==> config.mk <==
export PLATFORM = ihp-sg13g2
export DESIGN_NAME = uart_value_tx_flat
export DESIGN_NICKNAME = d
export VERILOG_FILES = /design/src/rtl/uart_value_tx_pkg.sv /design/src/rtl/uart_value_tx_if.sv /design/src/rtl/uart_value_tx_byte.sv /design/src/rtl/uart_value_tx.sv /design/src/flat_wrapper.sv
export SDC_FILE = /design/constraint.sdc
export NUM_CORES = 1
export LEC_CHECK = 0
export BUFFER_PORTS_ARGS = -buffer_cell sg13g2_buf_2
export CAP_MARGIN = 15
export CORE_ASPECT_RATIO = 1.75
export CORE_MARGIN = 20
export CORE_UTILIZATION = 40
export CTS_BUF_LIST = sg13g2_buf_8 sg13g2_buf_16
export DETAILED_ROUTE_END_ITERATION = 8
export PLACE_DENSITY = 0.69
export SKIP_CTS_REPAIR_TIMING = 1
export SYNTH_ARGS = -nofsm -noshare
export SYNTH_HDL_FRONTEND = slang
export SYNTH_SLANG_ARGS = --single-unit
==> constraint.sdc <==
create_clock -name clk -period 2.93 [get_ports clk]
set_input_delay 0.586 -clock clk [delete_from_list [all_inputs] [get_ports clk]]
set_output_delay 0.586 -clock clk [all_outputs]
set_load 0.01 [all_outputs]
==> src/rtl/uart_value_tx_pkg.sv <==
// Shared definitions for the UART value-reply path.
//   ASCII_CR / ASCII_LF : line terminator bytes
//   SEQ_*               : reply sequencer state encodings
//   BYTE_*              : byte serializer state encodings
//   baud_div()          : clocks per bit, integer-truncated
//   nib_to_ascii()      : 4-bit nibble to uppercase ASCII hex digit
package uart_value_tx_pkg;

  localparam logic [7:0] ASCII_CR = 8'h0D;
  localparam logic [7:0] ASCII_LF = 8'h0A;

  localparam logic [1:0] SEQ_IDLE = 2'd0;
  localparam logic [1:0] SEQ_LOAD = 2'd1;
  localparam logic [1:0] SEQ_SEND = 2'd2;

  localparam logic [1:0] BYTE_IDLE  = 2'd0;
  localparam logic [1:0] BYTE_START = 2'd1;
  localparam logic [1:0] BYTE_DATA  = 2'd2;
  localparam logic [1:0] BYTE_STOP  = 2'd3;

  function automatic int unsigned baud_div(input int unsigned clk_freq,
                                           input int unsigned baud);
    return clk_freq / baud;
  endfunction

  function automatic logic [7:0] nib_to_ascii(input logic [3:0] nib);
    return (nib < 4'd10) ? (8'h30 + {4'h0, nib}) : (8'h37 + {4'h0, nib});
  endfunction

endpackage

==> src/rtl/uart_value_tx_if.sv <==
// Request/serial bundle of the value-reply block.
//   start : single-cycle request        (master -> slave)
//   value : 16-bit value to report      (master -> slave)
//   tx    : UART line, idle high        (slave -> master)
//   busy  : transfer in progress        (slave -> master)
//   done  : one-cycle end-of-transfer   (slave -> master)
interface uart_value_tx_if;
  logic        start;
  logic [15:0] value;
  logic        tx;
  logic        busy;
  logic        done;

  modport master (output start, output value, input tx, input busy, input done);
  modport slave  (input start, input value, output tx, output busy, output done);
endinterface

==> src/rtl/uart_value_tx_byte.sv <==
// 8N1 byte serializer: start bit, 8 data bits LSB first, stop bit.
//   clk, rst  : clock, asynchronous active-high reset
//   tx_start  : accepted only while idle
//   tx_data   : byte to send, captured on acceptance
//   tx        : registered serial line, idle high
//   tx_busy   : high while a frame is in flight
//   tx_done   : one-cycle pulse in the final clock of the stop bit
//
// state      | meaning
// BYTE_IDLE  | line high, waiting for tx_start
// BYTE_START | driving start bit (0)
// BYTE_DATA  | driving data bits 0..7
// BYTE_STOP  | driving stop bit (1)
module uart_tx_byte
  import uart_value_tx_pkg::*;
#(
  parameter int unsigned CLK_FREQ = 100_000_000,
  parameter int unsigned BAUD     = 9600
) (
  input  logic       clk,
  input  logic       rst,
  input  logic       tx_start,
  input  logic [7:0] tx_data,
  output logic       tx,
  output logic       tx_busy,
  output logic       tx_done
);
  localparam int unsigned DIV = baud_div(CLK_FREQ, BAUD);
  localparam int unsigned CW  = (DIV > 1) ? $clog2(DIV) : 1;
  localparam logic [CW-1:0] BAUD_LAST = CW'(DIV - 1);

  logic [1:0]    r_state;
  logic [CW-1:0] r_baud;
  logic [2:0]    r_bit;
  logic [7:0]    r_shift;
  logic          r_tx;
  logic          w_bit_end;

  assign w_bit_end = (r_baud == BAUD_LAST);

  always_ff @(posedge clk or posedge rst) begin
    if (rst) begin
      r_state <= BYTE_IDLE;
      r_baud  <= '0;
      r_bit   <= '0;
      r_shift <= '0;
      r_tx    <= 1'b1;
    end else begin
      case (r_state)
        BYTE_IDLE: begin
          if (tx_start) begin
            r_shift <= tx_data;
            r_baud  <= '0;
            r_bit   <= '0;
            r_tx    <= 1'b0;
            r_state <= BYTE_START;
          end
        end
        BYTE_START: begin
          if (w_bit_end) begin
            r_baud  <= '0;
            r_tx    <= r_shift[0];
            r_state <= BYTE_DATA;
          end else begin
            r_baud <= r_baud + 1'b1;
          end
        end
        BYTE_DATA: begin
          if (w_bit_end) begin
            r_baud <= '0;
            if (r_bit == 3'd7) begin
              r_tx    <= 1'b1;
              r_state <= BYTE_STOP;
            end else begin
              // shift keeps the next bit at position 1 so the line is fed straight from a flop
              r_bit   <= r_bit + 3'd1;
              r_shift <= r_shift >> 1;
              r_tx    <= r_shift[1];
            end
          end else begin
            r_baud <= r_baud + 1'b1;
          end
        end
        BYTE_STOP: begin
          if (w_bit_end) begin
            r_baud  <= '0;
            r_state <= BYTE_IDLE;
          end else begin
            r_baud <= r_baud + 1'b1;
          end
        end
        default: begin
          r_state <= BYTE_IDLE;
          r_tx    <= 1'b1;
        end
      endcase
    end
  end

  assign tx      = r_tx;
  assign tx_busy = (r_state != BYTE_IDLE);
  // asserted in the last stop clock so the sequencer can reload with a 2-clock gap
  assign tx_done = (r_state == BYTE_STOP) && w_bit_end;

endmodule

==> src/rtl/uart_value_tx.sv <==
// Reply path: renders a 16-bit value as 4 ASCII hex digits (MS nibble
// first), optionally followed by CR LF, and sends them as 8N1 frames.
//   clk, rst : clock, asynchronous active-high reset
//   bus      : start/value in, tx/busy/done out (uart_value_tx_if.slave)
//
// state    | meaning
// SEQ_IDLE | waiting for start; value latched on acceptance
// SEQ_LOAD | byte for idx selected, tx_start issued on exit
// SEQ_SEND | waiting for the serializer to finish the byte
module uart_value_tx
  import uart_value_tx_pkg::*;
#(
  parameter int unsigned CLK_FREQ  = 100_000_000,
  parameter int unsigned BAUD      = 9600,
  parameter int unsigned SEND_CRLF = 1
) (
  input  logic     clk,
  input  logic     rst,
  uart_value_tx_if.slave bus
);
  localparam logic [2:0] IDX_LAST = (SEND_CRLF != 0) ? 3'd5 : 3'd3;

  logic [1:0]  r_state;
  logic [15:0] r_val;
  logic [2:0]  r_idx;
  logic        r_busy;
  logic        r_tx_start;
  logic [7:0]  w_byte;
  logic        w_last;
  logic        w_tx;
  logic        w_tx_busy;
  logic        w_tx_done;

  always_comb begin
    w_byte = ASCII_LF;
    case (r_idx)
      3'd0:    w_byte = nib_to_ascii(r_val[15:12]);
      3'd1:    w_byte = nib_to_ascii(r_val[11:8]);
      3'd2:    w_byte = nib_to_ascii(r_val[7:4]);
      3'd3:    w_byte = nib_to_ascii(r_val[3:0]);
      3'd4:    w_byte = ASCII_CR;
      default: w_byte = ASCII_LF;
    endcase
  end

  assign w_last = (r_idx == IDX_LAST);

  always_ff @(posedge clk or posedge rst) begin
    if (rst) begin
      r_state    <= SEQ_IDLE;
      r_val      <= '0;
      r_idx      <= '0;
      r_busy     <= 1'b0;
      r_tx_start <= 1'b0;
    end else begin
      r_tx_start <= 1'b0;
      case (r_state)
        SEQ_IDLE: begin
          if (bus.start) begin
            r_val   <= bus.value;
            r_idx   <= '0;
            r_busy  <= 1'b1;
            r_state <= SEQ_LOAD;
          end
        end
        SEQ_LOAD: begin
          if (!w_tx_busy) begin
            r_tx_start <= 1'b1;
            r_state    <= SEQ_SEND;
          end
        end
        SEQ_SEND: begin
          if (w_tx_done) begin
            if (w_last) begin
              r_busy  <= 1'b0;
              r_state <= SEQ_IDLE;
            end else begin
              r_idx   <= r_idx + 3'd1;
              r_state <= SEQ_LOAD;
            end
          end
        end
        default: r_state <= SEQ_IDLE;
      endcase
    end
  end

  uart_tx_byte #(
    .CLK_FREQ (CLK_FREQ),
    .BAUD     (BAUD)
  ) u_tx_byte (
    .clk      (clk),
    .rst      (rst),
    .tx_start (r_tx_start),
    .tx_data  (w_byte),
    .tx       (w_tx),
    .tx_busy  (w_tx_busy),
    .tx_done  (w_tx_done)
  );

  assign bus.tx   = w_tx;
  assign bus.busy = r_busy;
  // done shares the final stop clock; the FSM is still in SEND, so a start here is not taken
  assign bus.done = (r_state == SEQ_SEND) && w_tx_done && w_last;

endmodule

==> src/flat_wrapper.sv <==
// flat-port wrapper written by rule: the top's interface ports become plain ports
module uart_value_tx_flat import uart_value_tx_pkg::*;
#(
  parameter int unsigned CLK_FREQ  = 100_000_000,
  parameter int unsigned BAUD      = 9600,
  parameter int unsigned SEND_CRLF = 1
)
  (clk, rst, bus_start, bus_value, bus_tx, bus_busy, bus_done);
  uart_value_tx_if bus_i ();
  input  logic clk;
  input  logic rst;
  input wire logic [$bits(bus_i.start)-1:0] bus_start;
  input wire logic [$bits(bus_i.value)-1:0] bus_value;
  output wire logic [$bits(bus_i.tx)-1:0] bus_tx;
  output wire logic [$bits(bus_i.busy)-1:0] bus_busy;
  output wire logic [$bits(bus_i.done)-1:0] bus_done;
  assign bus_i.start = bus_start;
  assign bus_i.value = bus_value;
  assign bus_tx = bus_i.tx;
  assign bus_busy = bus_i.busy;
  assign bus_done = bus_i.done;
  uart_value_tx #(.CLK_FREQ(CLK_FREQ), .BAUD(BAUD), .SEND_CRLF(SEND_CRLF)) u_core (.clk(clk), .rst(rst), .bus(bus_i));
endmodule
==> results of run 1 <==
-- power groups by stage --
stage	registers [mW]	logic (mW)	clock network, mW
after floorplan	1.13	0.191	0
after global placement	1.15	0.245	0
after detailed placement	1.15	0.248	0
after CTS	1.14	0.251	0.418
after global routing	1.16	0.273	0.441
final	1.14	0.249	0.407
-- stage by stage --
| step | instances | utilization, % | hold slack (ns) |
|---|---|---|---|
| 3_3_place_gp | 359 | 43.0 | 0.281 |
| 5_1_grt | 374 | 44.9 | 0.317 |
| 6_report | 374 | 44.9 | 0.294 |
| 4_1_cts | 374 | 44.9 | 0.296 |
| 3_5_place_dp | 359 | 43.0 | 0.288 |
| 2_1_floorplan | 329 | - | 0.267 |
-- sequential cells by signal, summed over array words and instances, names as in the netlist, 2 cells and up --
register                  cells
u_core.r_idx                  3
u_core.r_state                2
u_core.r_val                 16
u_core.u_tx_byte.r_baud      14
u_core.u_tx_byte.r_bit        3
u_core.u_tx_byte.r_shift      7
u_core.u_tx_byte.r_state      2
-- worst max path at each step --
stage                               startpoint               to  cells after the start
finish              u_core.u_tx_byte.r_baud[4]         bus_done                      5
global route        u_core.u_tx_byte.r_baud[4]         bus_done                      5
CTS                 u_core.u_tx_byte.r_baud[4]         bus_done                      5
detailed placement                   bus_start  u_core.r_val[3]                      6
global placement                     bus_start  u_core.r_val[3]                      6
floorplan                                  rst  u_core.bus.busy                      1
-- layout make-up --
cell class                      count  area (sq um)  share of cell area (%)
Inverter                           14          76.2                    1.34
Clock buffer                        9           212                    3.73
Timing Repair Buffer               44           357                    6.29
Sequential cell                    50          2450                    43.1
Multi-Input combinational cell    251          2560                    45.0
Clock inverter                      6          32.7                   0.574
-- worst min-delay path, cell delays in order, from the launching register on --
cell and delay [ns]:
dfrbpq_1 0.18, nand3_1 0.04, o21ai_1 0.04
-- metal layers --
layer / vias to the layer above / part of all wire, % / global-route usage, %
Metal4: 0 / 4.6 / 0.118
Metal2: 1123 / 60 / 17.3
Metal3: 57 / 35 / 6.87
Metal5: - / 0 / 0
Metal1: 1292 / - / -
-- placed cells by master (no fill, tap or decap), types with 7 or more instances in the layout --
cell / synthesis / final
dfrbpq_1: 50 / 50
buf_1: 13 / 23
nand2_1: 31 / 31
nor2b_1: 17 / 17
buf_8: 0 / 9
o21ai_1: 39 / 39
and2_1: 8 / 8
nor4_1: 7 / 7
nor3_1: 7 / 7
nor2_1: 23 / 23
inv_1: 14 / 20
a21oi_1: 18 / 18
a21o_1: 12 / 12
buf_2: 0 / 21
mux2_1: 20 / 20
nand2b_1: 10 / 10
nand3_1: 19 / 19
-- kinds of logic (layout without fill, tap and decap cells) --
kind of cell           after synthesis  count (layout)
AND/OR/NAND/NOR                    149             149
buffers and inverters               28              73
multiplexers                        20              20
XOR/XNOR                             4               4
AO/OA/AOI/OAI                       78              78
flip-flops                          50              50
==> results.py, run 1 <==
metrics = {
    "logic_synthesis": {
        "yosys_warnings": 1,
        "yosys-top-cells-area": "dfrbpq_1, mux2_1, o21ai_1, nand2_1, nand3_1",
        "synth_most_common_cell": "dfrbpq_1",
        "synth-xor-area-share_pct": 1.12,
        "synth_comb_area_leader": "simple AND/OR/NAND/NOR gates",
        "synth_fp_nets": 348,
        "syn_avg_cell_area_sq_um": 15.8,
        "synth_cell_types": 29,
        "synth_compound_area_share_pct": 15.0,
        "netlist_area_sq_mm": 0.00519,
        "synth-simple-area-share_pct": 26.2,
        "yosysTopAreaCell": "dfrbpq_1",
        "synthMuxAreaShare_pct": 6.99,
        "synth.yosys.seq_area_share_pct": 47.2,
        "ys_ff_latch": 50,
        "netlist_top_cells_count": "dfrbpq_1, o21ai_1, nand2_1, nor2_1, mux2_1",
        "syn_inst": 329,
        "synthFlopType": "dfrbpq_1",
        "synthDominantCellAreaShare_pct": 47.2,
    },
    "cells_and_area": {
        "syn2layout_area_growth_pct": 9.50,
        "fin_nets": 389,
        "drive_gt1_share_pct": 8.82,
        "fillers": 793,
        "design_area_sq_mm": 0.00569,
        "antennaDiodeCount": 0,
    },
    "power": {
        "p_seq_share_pct": 63.6,
        "switchingPower_mw": 0.360,
        "p_leak_nw": 456,
        "power.total_mw": 1.80,
        "p_int_mw": 1.44,
        "p_per_area_mw_per_mm2": 316,
        "netSwitchingFraction_pct": 20.0,
        "p_comb_share_pct": 13.8,
        "peakVddDrop_mv": 3.11,
        "power_frac_clock_pct": 22.6,
    },
    "sta": {
        "hold_viol_final": 0,
        "worst_slew_pin_slew_ns": 0.350,
        "drv_fanout": 0,
        "fin_ws_ns": 1.07,
        "fmax_mhz": 538,
        "fin_setup_tns_ns": 0,
        "period_minus_slack_ns": 1.86,
        "rsz0062_at_grt": "false",
        "worst_clock_skew_ns": 0.00320,
        "setup_violations": 0,
        "drv_slew": 0,
        "period_share_pct": 63.4,
        "slew_headroom_pct": 86.0,
    },
    "job": {
        "drv_cap": 0,
    },
    "worst_setup_path": {
        "slowest_stage": "nand2_1",
        "cpPeakStageDelay_ns": 0.24,
        "critPathBufInv": 1,
        "criticalPathCategory": "reg2out",
        "worstPathRequired_ns": 2.34,
        "reg2regPathDepth": 6,
        "regToRegEndpoint": "u_core.u_tx_byte.r_shift[2]",
        "worstReg2RegStart": "u_core.u_tx_byte.r_baud[2]",
        "timing.reg2reg.setup_slack_ns": 1.32,
        "path_cells": "nor4_1 -> nand2_1 -> nor4_1 -> and2_1 -> buf_2",
        "cp_max_fo": 7,
        "cp-start-kind": "flip-flop",
        "arrival_ns": 1.27,
        "critPathCaptureType": "output port",
        "cpMostUsedCell": "nor4_1",
        "critPathTopFamily": "simple AND/OR/NAND/NOR gates",
    },
    "placed_design": {
        "place_congestion": 0.463,
        "place_area_sq_mm": 0.00544,
        "portBuffers": 21,
        "place_ws_ns": 1.21,
        "hpwl_mm": 7.57,
    },
    "worst_hold_path": {
        "min_path_type": "reg2reg",
        "hp-start": "u_core.u_tx_byte.r_shift[0]",
        "holdPathEnd": "u_core.u_tx_byte.r_shift[0]",
        "hold_depth": 2,
    },
    "die": {
        "dieHeight_um": 191,
        "fp.dieArea_sq_mm": 0.0241,
        "taps": 0,
        "design.core.area_sq_mm": 0.0127,
        "rows": 39,
        "start_util_pct": 41.0,
        "boundaryPins": 22,
        "die_w_um": 126,
    },
    "clocking": {
        "cts_tree": "built",
        "clock_latency_ns": 0.18,
        "cts_buffers": 9,
        "clk_path_buf_depth": 2,
        "htreeDepth": 3,
        "clkSinkCount": 50,
        "cts_root_buffer": "buf_8",
        "cts.clk_slew.worst_paths_ns": 0.03,
    },
    "routing": {
        "finalWirelength_mm": 9.64,
        "wl_per_cell_um": 25.8,
        "wl_metal3_mm": 3.37,
        "drt-metal2-wl_mm": 5.83,
        "vias": 2472,
        "drtIter0Drc": 179,
        "drt-vias-per-instance": 6.61,
        "route.metal4.wl_um": 445,
        "first_pass_iters": 4,
        "antenna_left": 0,
        "drc": 0,
    },
    "global_route": {
        "grt_pass1_wl_mm": 15.0,
        "gr-usage-all-layers_pct": 5.74,
        "grt_start_max_net_pins": 9,
        "gr-total-overflow": 0,
        "antenna_found_initial": 0,
        "grt_pass1_vias": 2338,
    },
    "run_status": {
        "status": "finished clean",
    },
}
No activity file was read; power rests on OpenSTA's default activity.
==> run 2, diff against run 1 <==
- clock period: 2.93 -> 1.8 ns (I/O delays scaled with it)
==> results.py, run 2 (synthesis gave the netlist of run 1 again) <==
metrics = {
    "run_status": {
        "status": "finished clean",
    },
    "power": {
        "power.total_mw": 2.93,
        "peakVddDrop_mv": 2.92,
        "p_per_area_mw_per_mm2": 512,
        "p_leak_nw": 458,
    },
    "routing": {
        "drt-metal2-wl_mm": 5.49,
        "antenna_left": 0,
        "drc": 0,
        "vias": 2482,
        "finalWirelength_mm": 9.46,
        "first_pass_iters": 5,
        "route.metal4.wl_um": 453,
        "drt-vias-per-instance": 6.55,
        "wl_metal3_mm": 3.52,
        "wl_per_cell_um": 24.9,
        "drtIter0Drc": 155,
    },
    "cells_and_area": {
        "multiInputGateArea_sq_mm": 0.00256,
        "antennaDiodeCount": 0,
        "top_regs": "u_core.r_val (16), u_core.u_tx_byte.r_baud (14), u_core.u_tx_byte.r_shift (7)",
        "regMostFlops": "u_core.r_val",
        "fin_nets": 394,
        "seq_area_sq_mm": 0.00245,
        "fillers": 774,
        "largest_reg_flops": 16,
        "final_util_pct": 45.2,
        "final_cells": 379,
        "drive_gt1_share_pct": 9.50,
        "layout_commonest_cell": "dfrbpq_1",
        "layout_common_cells": "dfrbpq_1, o21ai_1, nand2_1, buf_1, buf_2",
        "syn2layout_area_growth_pct": 10.3,
    },
    "worst_setup_path": {
        "critPathCaptureType": "output port",
        "criticalPathCategory": "reg2out",
        "arrival_ns": 1.20,
        "cp-start-kind": "flip-flop",
        "cpPeakStageDelay_ns": 0.34,
        "path_cells": "nand4_1 -> nor4_1 -> and2_1 -> buf_2",
        "slowest_stage": "nand4_1",
        "worstPathRequired_ns": 1.44,
        "cp_max_fo": 6,
    },
    "sta": {
        "drv_slew": 0,
        "setup_violations": 0,
        "worst_clock_skew_ns": 0.00292,
        "slew_headroom_pct": 83.6,
        "worst_slew_pin_slew_ns": 0.412,
        "period_share_pct": 86.9,
        "period_minus_slack_ns": 1.56,
        "fmax_mhz": 640,
        "hold_viol_final": 0,
        "drv_fanout": 0,
        "fin_setup_tns_ns": 0,
        "rsz0062_at_grt": "false",
    },
    "placed_design": {
        "portBuffers": 21,
        "place_congestion": 0.467,
        "hpwl_mm": 7.45,
        "dp.cells": 364,
    },
    "global_route": {
        "grt_pass1_vias": 2449,
        "antenna_found_initial": 0,
        "gr-total-overflow": 0,
        "gr-usage-all-layers_pct": 5.68,
        "grt_start_max_net_pins": 9,
        "grt_pass1_wl_mm": 15.2,
    },
    "job": {
        "drv_cap": 0,
    },
    "worst_hold_path": {
        "min_path_type": "reg2reg",
    },
    "die": {
        "design.core.area_sq_mm": 0.0127,
        "rows": 39,
        "taps": 0,
        "start_util_pct": 41.0,
        "dieHeight_um": 191,
        "fp.dieArea_sq_mm": 0.0241,
        "boundaryPins": 22,
        "die_w_um": 126,
    },
    "clocking": {
        "htreeDepth": 3,
        "clkSinkCount": 50,
        "clk_path_buf_depth": 2,
        "clock_latency_ns": 0.18,
        "cts_tree": "built",
        "cts_root_buffer": "buf_8",
        "cts_buffers": 9,
        "cts.clk_slew.worst_paths_ns": 0.03,
    },
}
[run 2: changes by cell type in the layout (fill, tap and decap cells not counted), sizes merged]
cell  previous run  this run
buf             53        58
[run 2: metrics by stage]
| step | hold WS [ns] | cell area, sq um | worst slack [ns] |
|---|---|---|---|
| global placement | 0.285 | 5480 | 0.396 |
| global route | 0.328 | 5730 | 0.170 |
| finish | 0.306 | 5730 | 0.237 |
| CTS | 0.308 | 5730 | 0.232 |
| detailed placement | 0.301 | 5480 | 0.390 |
| floorplan | 0.267 | 5190 | 0.358 |
[run 2: final cells by class]
cell class	count	share of cell area, %
Multi-Input combinational cell	251	44.7
Clock inverter	6	0.570
Inverter	14	1.33
Clock buffer	9	3.71
Sequential cell	50	42.8
Timing Repair Buffer	49	6.97
[run 2: worst max-delay path, delay by kind of cell (launching register included)]
kind | cells | cell delay, ns
buf+inv | 1 | 0.09
flops | 1 | 0.23
simple gates | 3 | 0.71
[run 2: layer usage]
layer | vias up | GRT usage (%) | part of all wire (%)
Metal1 | 1295 | - | -
Metal2 | 1108 | 16.6 | 58
Metal3 | 79 | 7.24 | 37
Metal4 | 0 | 0.0392 | 4.8
Metal5 | - | 0 | 0
[run 2: worst paths after layout]
| check | depth (start not counted) | slack [ns] | from | end |
|---|---|---|---|---|
| setup / recovery | 4 | 0.24 | u_core.u_tx_byte.r_baud[1] | bus_done |
| hold / removal | 2 | 0.31 | u_core.u_tx_byte.r_shift[0] | u_core.u_tx_byte.r_shift[0] |
| setup reg to reg | 7 | 0.38 | u_core.u_tx_byte.r_baud[4] | u_core.u_tx_byte.r_bit[1] |
| hold reg to reg | 2 | 0.31 | u_core.u_tx_byte.r_shift[0] | u_core.u_tx_byte.r_shift[0] |
| max in group asynchronous | 4 | 0.90 | rst | u_core.u_tx_byte.r_baud[3] |
| min in group asynchronous | 2 | 0.48 | rst | u_core.u_tx_byte.r_shift[3] |
[run 2: where the power goes]
group,internal (mW),switching [mW]
registers,1.74,0.117
clock network,0.378,0.284
logic,0.221,0.185
==> run 3, diff against run 2 <==
--- a/constraint.sdc
+++ b/constraint.sdc
@@ -3,2 +3,2 @@
 set_output_delay 0.36 -clock clk [all_outputs]
-set_load 0.01 [all_outputs]
+set_load 0.02 [all_outputs]
==> results.py, run 3 (synthesis gave the netlist of run 1 again) <==
metrics = {
    "run_status": {
        "status": "finished clean",
    },
    "worst_hold_path": {
        "holdPathEnd": "u_core.u_tx_byte.r_shift[0]",
        "min_path_type": "reg2reg",
        "hold_depth": 2,
        "hp-start": "u_core.u_tx_byte.r_shift[0]",
    },
    "routing": {
        "first_pass_iters": 4,
        "drt-vias-per-instance": 6.54,
        "route.metal4.wl_um": 358,
        "antenna_left": 0,
        "drc": 0,
        "wl_per_cell_um": 24.8,
        "drt-metal2-wl_mm": 5.68,
        "vias": 2492,
        "wl_metal3_mm": 3.43,
        "finalWirelength_mm": 9.47,
        "drtIter0Drc": 140,
    },
    "placed_design": {
        "place_congestion": 0.466,
        "hpwl_mm": 7.53,
        "place_area_sq_mm": 0.00550,
        "portBuffers": 21,
    },
    "clocking": {
        "clock_latency_ns": 0.17,
        "cts_buffers": 9,
        "clk_path_buf_depth": 2,
        "cts.clk_slew.worst_paths_ns": 0.03,
        "htreeDepth": 3,
        "cts_root_buffer": "buf_8",
        "clkSinkCount": 50,
        "cts_tree": "built",
    },
    "cells_and_area": {
        "layout_commonest_cell": "dfrbpq_1",
        "seq_area_sq_mm": 0.00245,
        "fillers": 774,
        "syn2layout_area_growth_pct": 10.6,
        "fin_nets": 396,
        "layout_common_cells": "dfrbpq_1, o21ai_1, nand2_1, buf_1, buf_2",
        "regMostFlops": "u_core.r_val",
        "antennaDiodeCount": 0,
        "largest_reg_flops": 16,
        "multiInputGateArea_sq_mm": 0.00256,
        "drive_gt1_share_pct": 9.45,
        "top_regs": "u_core.r_val (16), u_core.u_tx_byte.r_baud (14), u_core.u_tx_byte.r_shift (7)",
        "design_area_sq_mm": 0.00574,
    },
    "global_route": {
        "grt_pass1_vias": 2403,
        "antenna_found_initial": 0,
        "grt_pass1_wl_mm": 15.2,
        "gr-total-overflow": 0,
        "gr-usage-all-layers_pct": 5.64,
        "grt_start_max_net_pins": 9,
    },
    "die": {
        "boundaryPins": 22,
        "dieHeight_um": 191,
        "taps": 0,
        "die_w_um": 126,
        "start_util_pct": 41.0,
        "rows": 39,
        "design.core.area_sq_mm": 0.0127,
        "fp.dieArea_sq_mm": 0.0241,
    },
    "sta": {
        "worst_clock_skew_ns": 0.00453,
        "period_minus_slack_ns": 1.51,
        "period_share_pct": 83.7,
        "worst_slew_pin_slew_ns": 0.387,
        "fin_setup_tns_ns": 0,
        "slew_headroom_pct": 84.6,
        "drv_fanout": 0,
        "drv_slew": 0,
        "rsz0062_at_grt": "false",
        "fmax_mhz": 664,
        "fin_hold_ws_ns": 0.294,
        "hold_viol_final": 0,
        "setup_violations": 0,
    },
    "power": {
        "p_per_area_mw_per_mm2": 510,
        "netSwitchingFraction_pct": 19.9,
        "p_int_mw": 2.34,
        "p_seq_share_pct": 63.6,
        "peakVddDrop_mv": 3.33,
        "power_frac_clock_pct": 22.6,
        "p_leak_nw": 456,
        "switchingPower_mw": 0.582,
        "power.total_mw": 2.93,
        "p_comb_share_pct": 13.9,
    },
    "worst_setup_path": {
        "cp_max_fo": 6,
        "critPathCaptureType": "output port",
        "worstReg2RegStart": "u_core.u_tx_byte.r_baud[2]",
        "arrival_ns": 1.15,
        "worstPathRequired_ns": 1.44,
        "reg2regPathDepth": 6,
        "criticalPathCategory": "reg2out",
        "regToRegEndpoint": "u_core.u_tx_byte.r_baud[13]",
        "timing.reg2reg.setup_slack_ns": 0.43,
        "cp-start-kind": "flip-flop",
    },
    "job": {
        "drv_cap": 0,
    },
}
-- run 3: cell count changes in the layout (fill, tap and decap cells not counted) --
cell,delta
buf_1,+2
-- run 3: per-layer routing --
metal / global-route usage, % / vias to the layer above / share of wire, %
Metal1: - / 1299 / -
Metal2: 16.6 / 1134 / 60
Metal3: 7.15 / 59 / 36
Metal4: 0 / 0 / 3.8
Metal5: 0 / - / 0
-- run 3: area by class of cell --
type                            instances  area share, %
Clock buffer                            9           3.70
Clock inverter                          6          0.569
Inverter                               14           1.33
Multi-Input combinational cell        251           44.5
Sequential cell                        50           42.7
Timing Repair Buffer                   51           7.20
-- run 3: power groups by stage --
stage	Sequential [mW]	Combinational [mW]	Clock (mW)
after detailed placement	1.88	0.405	0
after floorplan	1.84	0.314	0
after global routing	1.88	0.445	0.719
after CTS	1.86	0.409	0.678
final	1.86	0.406	0.660
after global placement	1.87	0.401	0
-- run 3: worst max-delay path, stage by stage, from the launching register on --
cell and delay, ns:
dfrbpq_1 0.22, nor4_1 0.20, nand2_1 0.11, nor4_1 0.19, and2_1 0.15, buf_2 0.11
-- run 3: worst max path at each step --
stage,start,endpoint,depth (start not counted)
after floorplan,rst,u_core.bus.busy,1
after global placement,bus_start,u_core.r_idx[1],8
after detailed placement,bus_start,u_core.r_idx[1],8
after CTS,u_core.u_tx_byte.r_baud[4],bus_done,5
after global routing,u_core.u_tx_byte.r_baud[8],bus_done,5
final,u_core.u_tx_byte.r_baud[4],bus_done,5
-- run 3: through the flow --
| stage | util, % | worst slack, ns | instances |
|---|---|---|---|
| after floorplan | - | 0.358 | 329 |
| after detailed placement | 43.4 | 0.424 | 366 |
| final | 45.3 | 0.294 | 381 |
| after global routing | 45.3 | 0.169 | 381 |
| after global placement | 43.4 | 0.404 | 366 |
| after CTS | 45.3 | 0.292 | 381 |
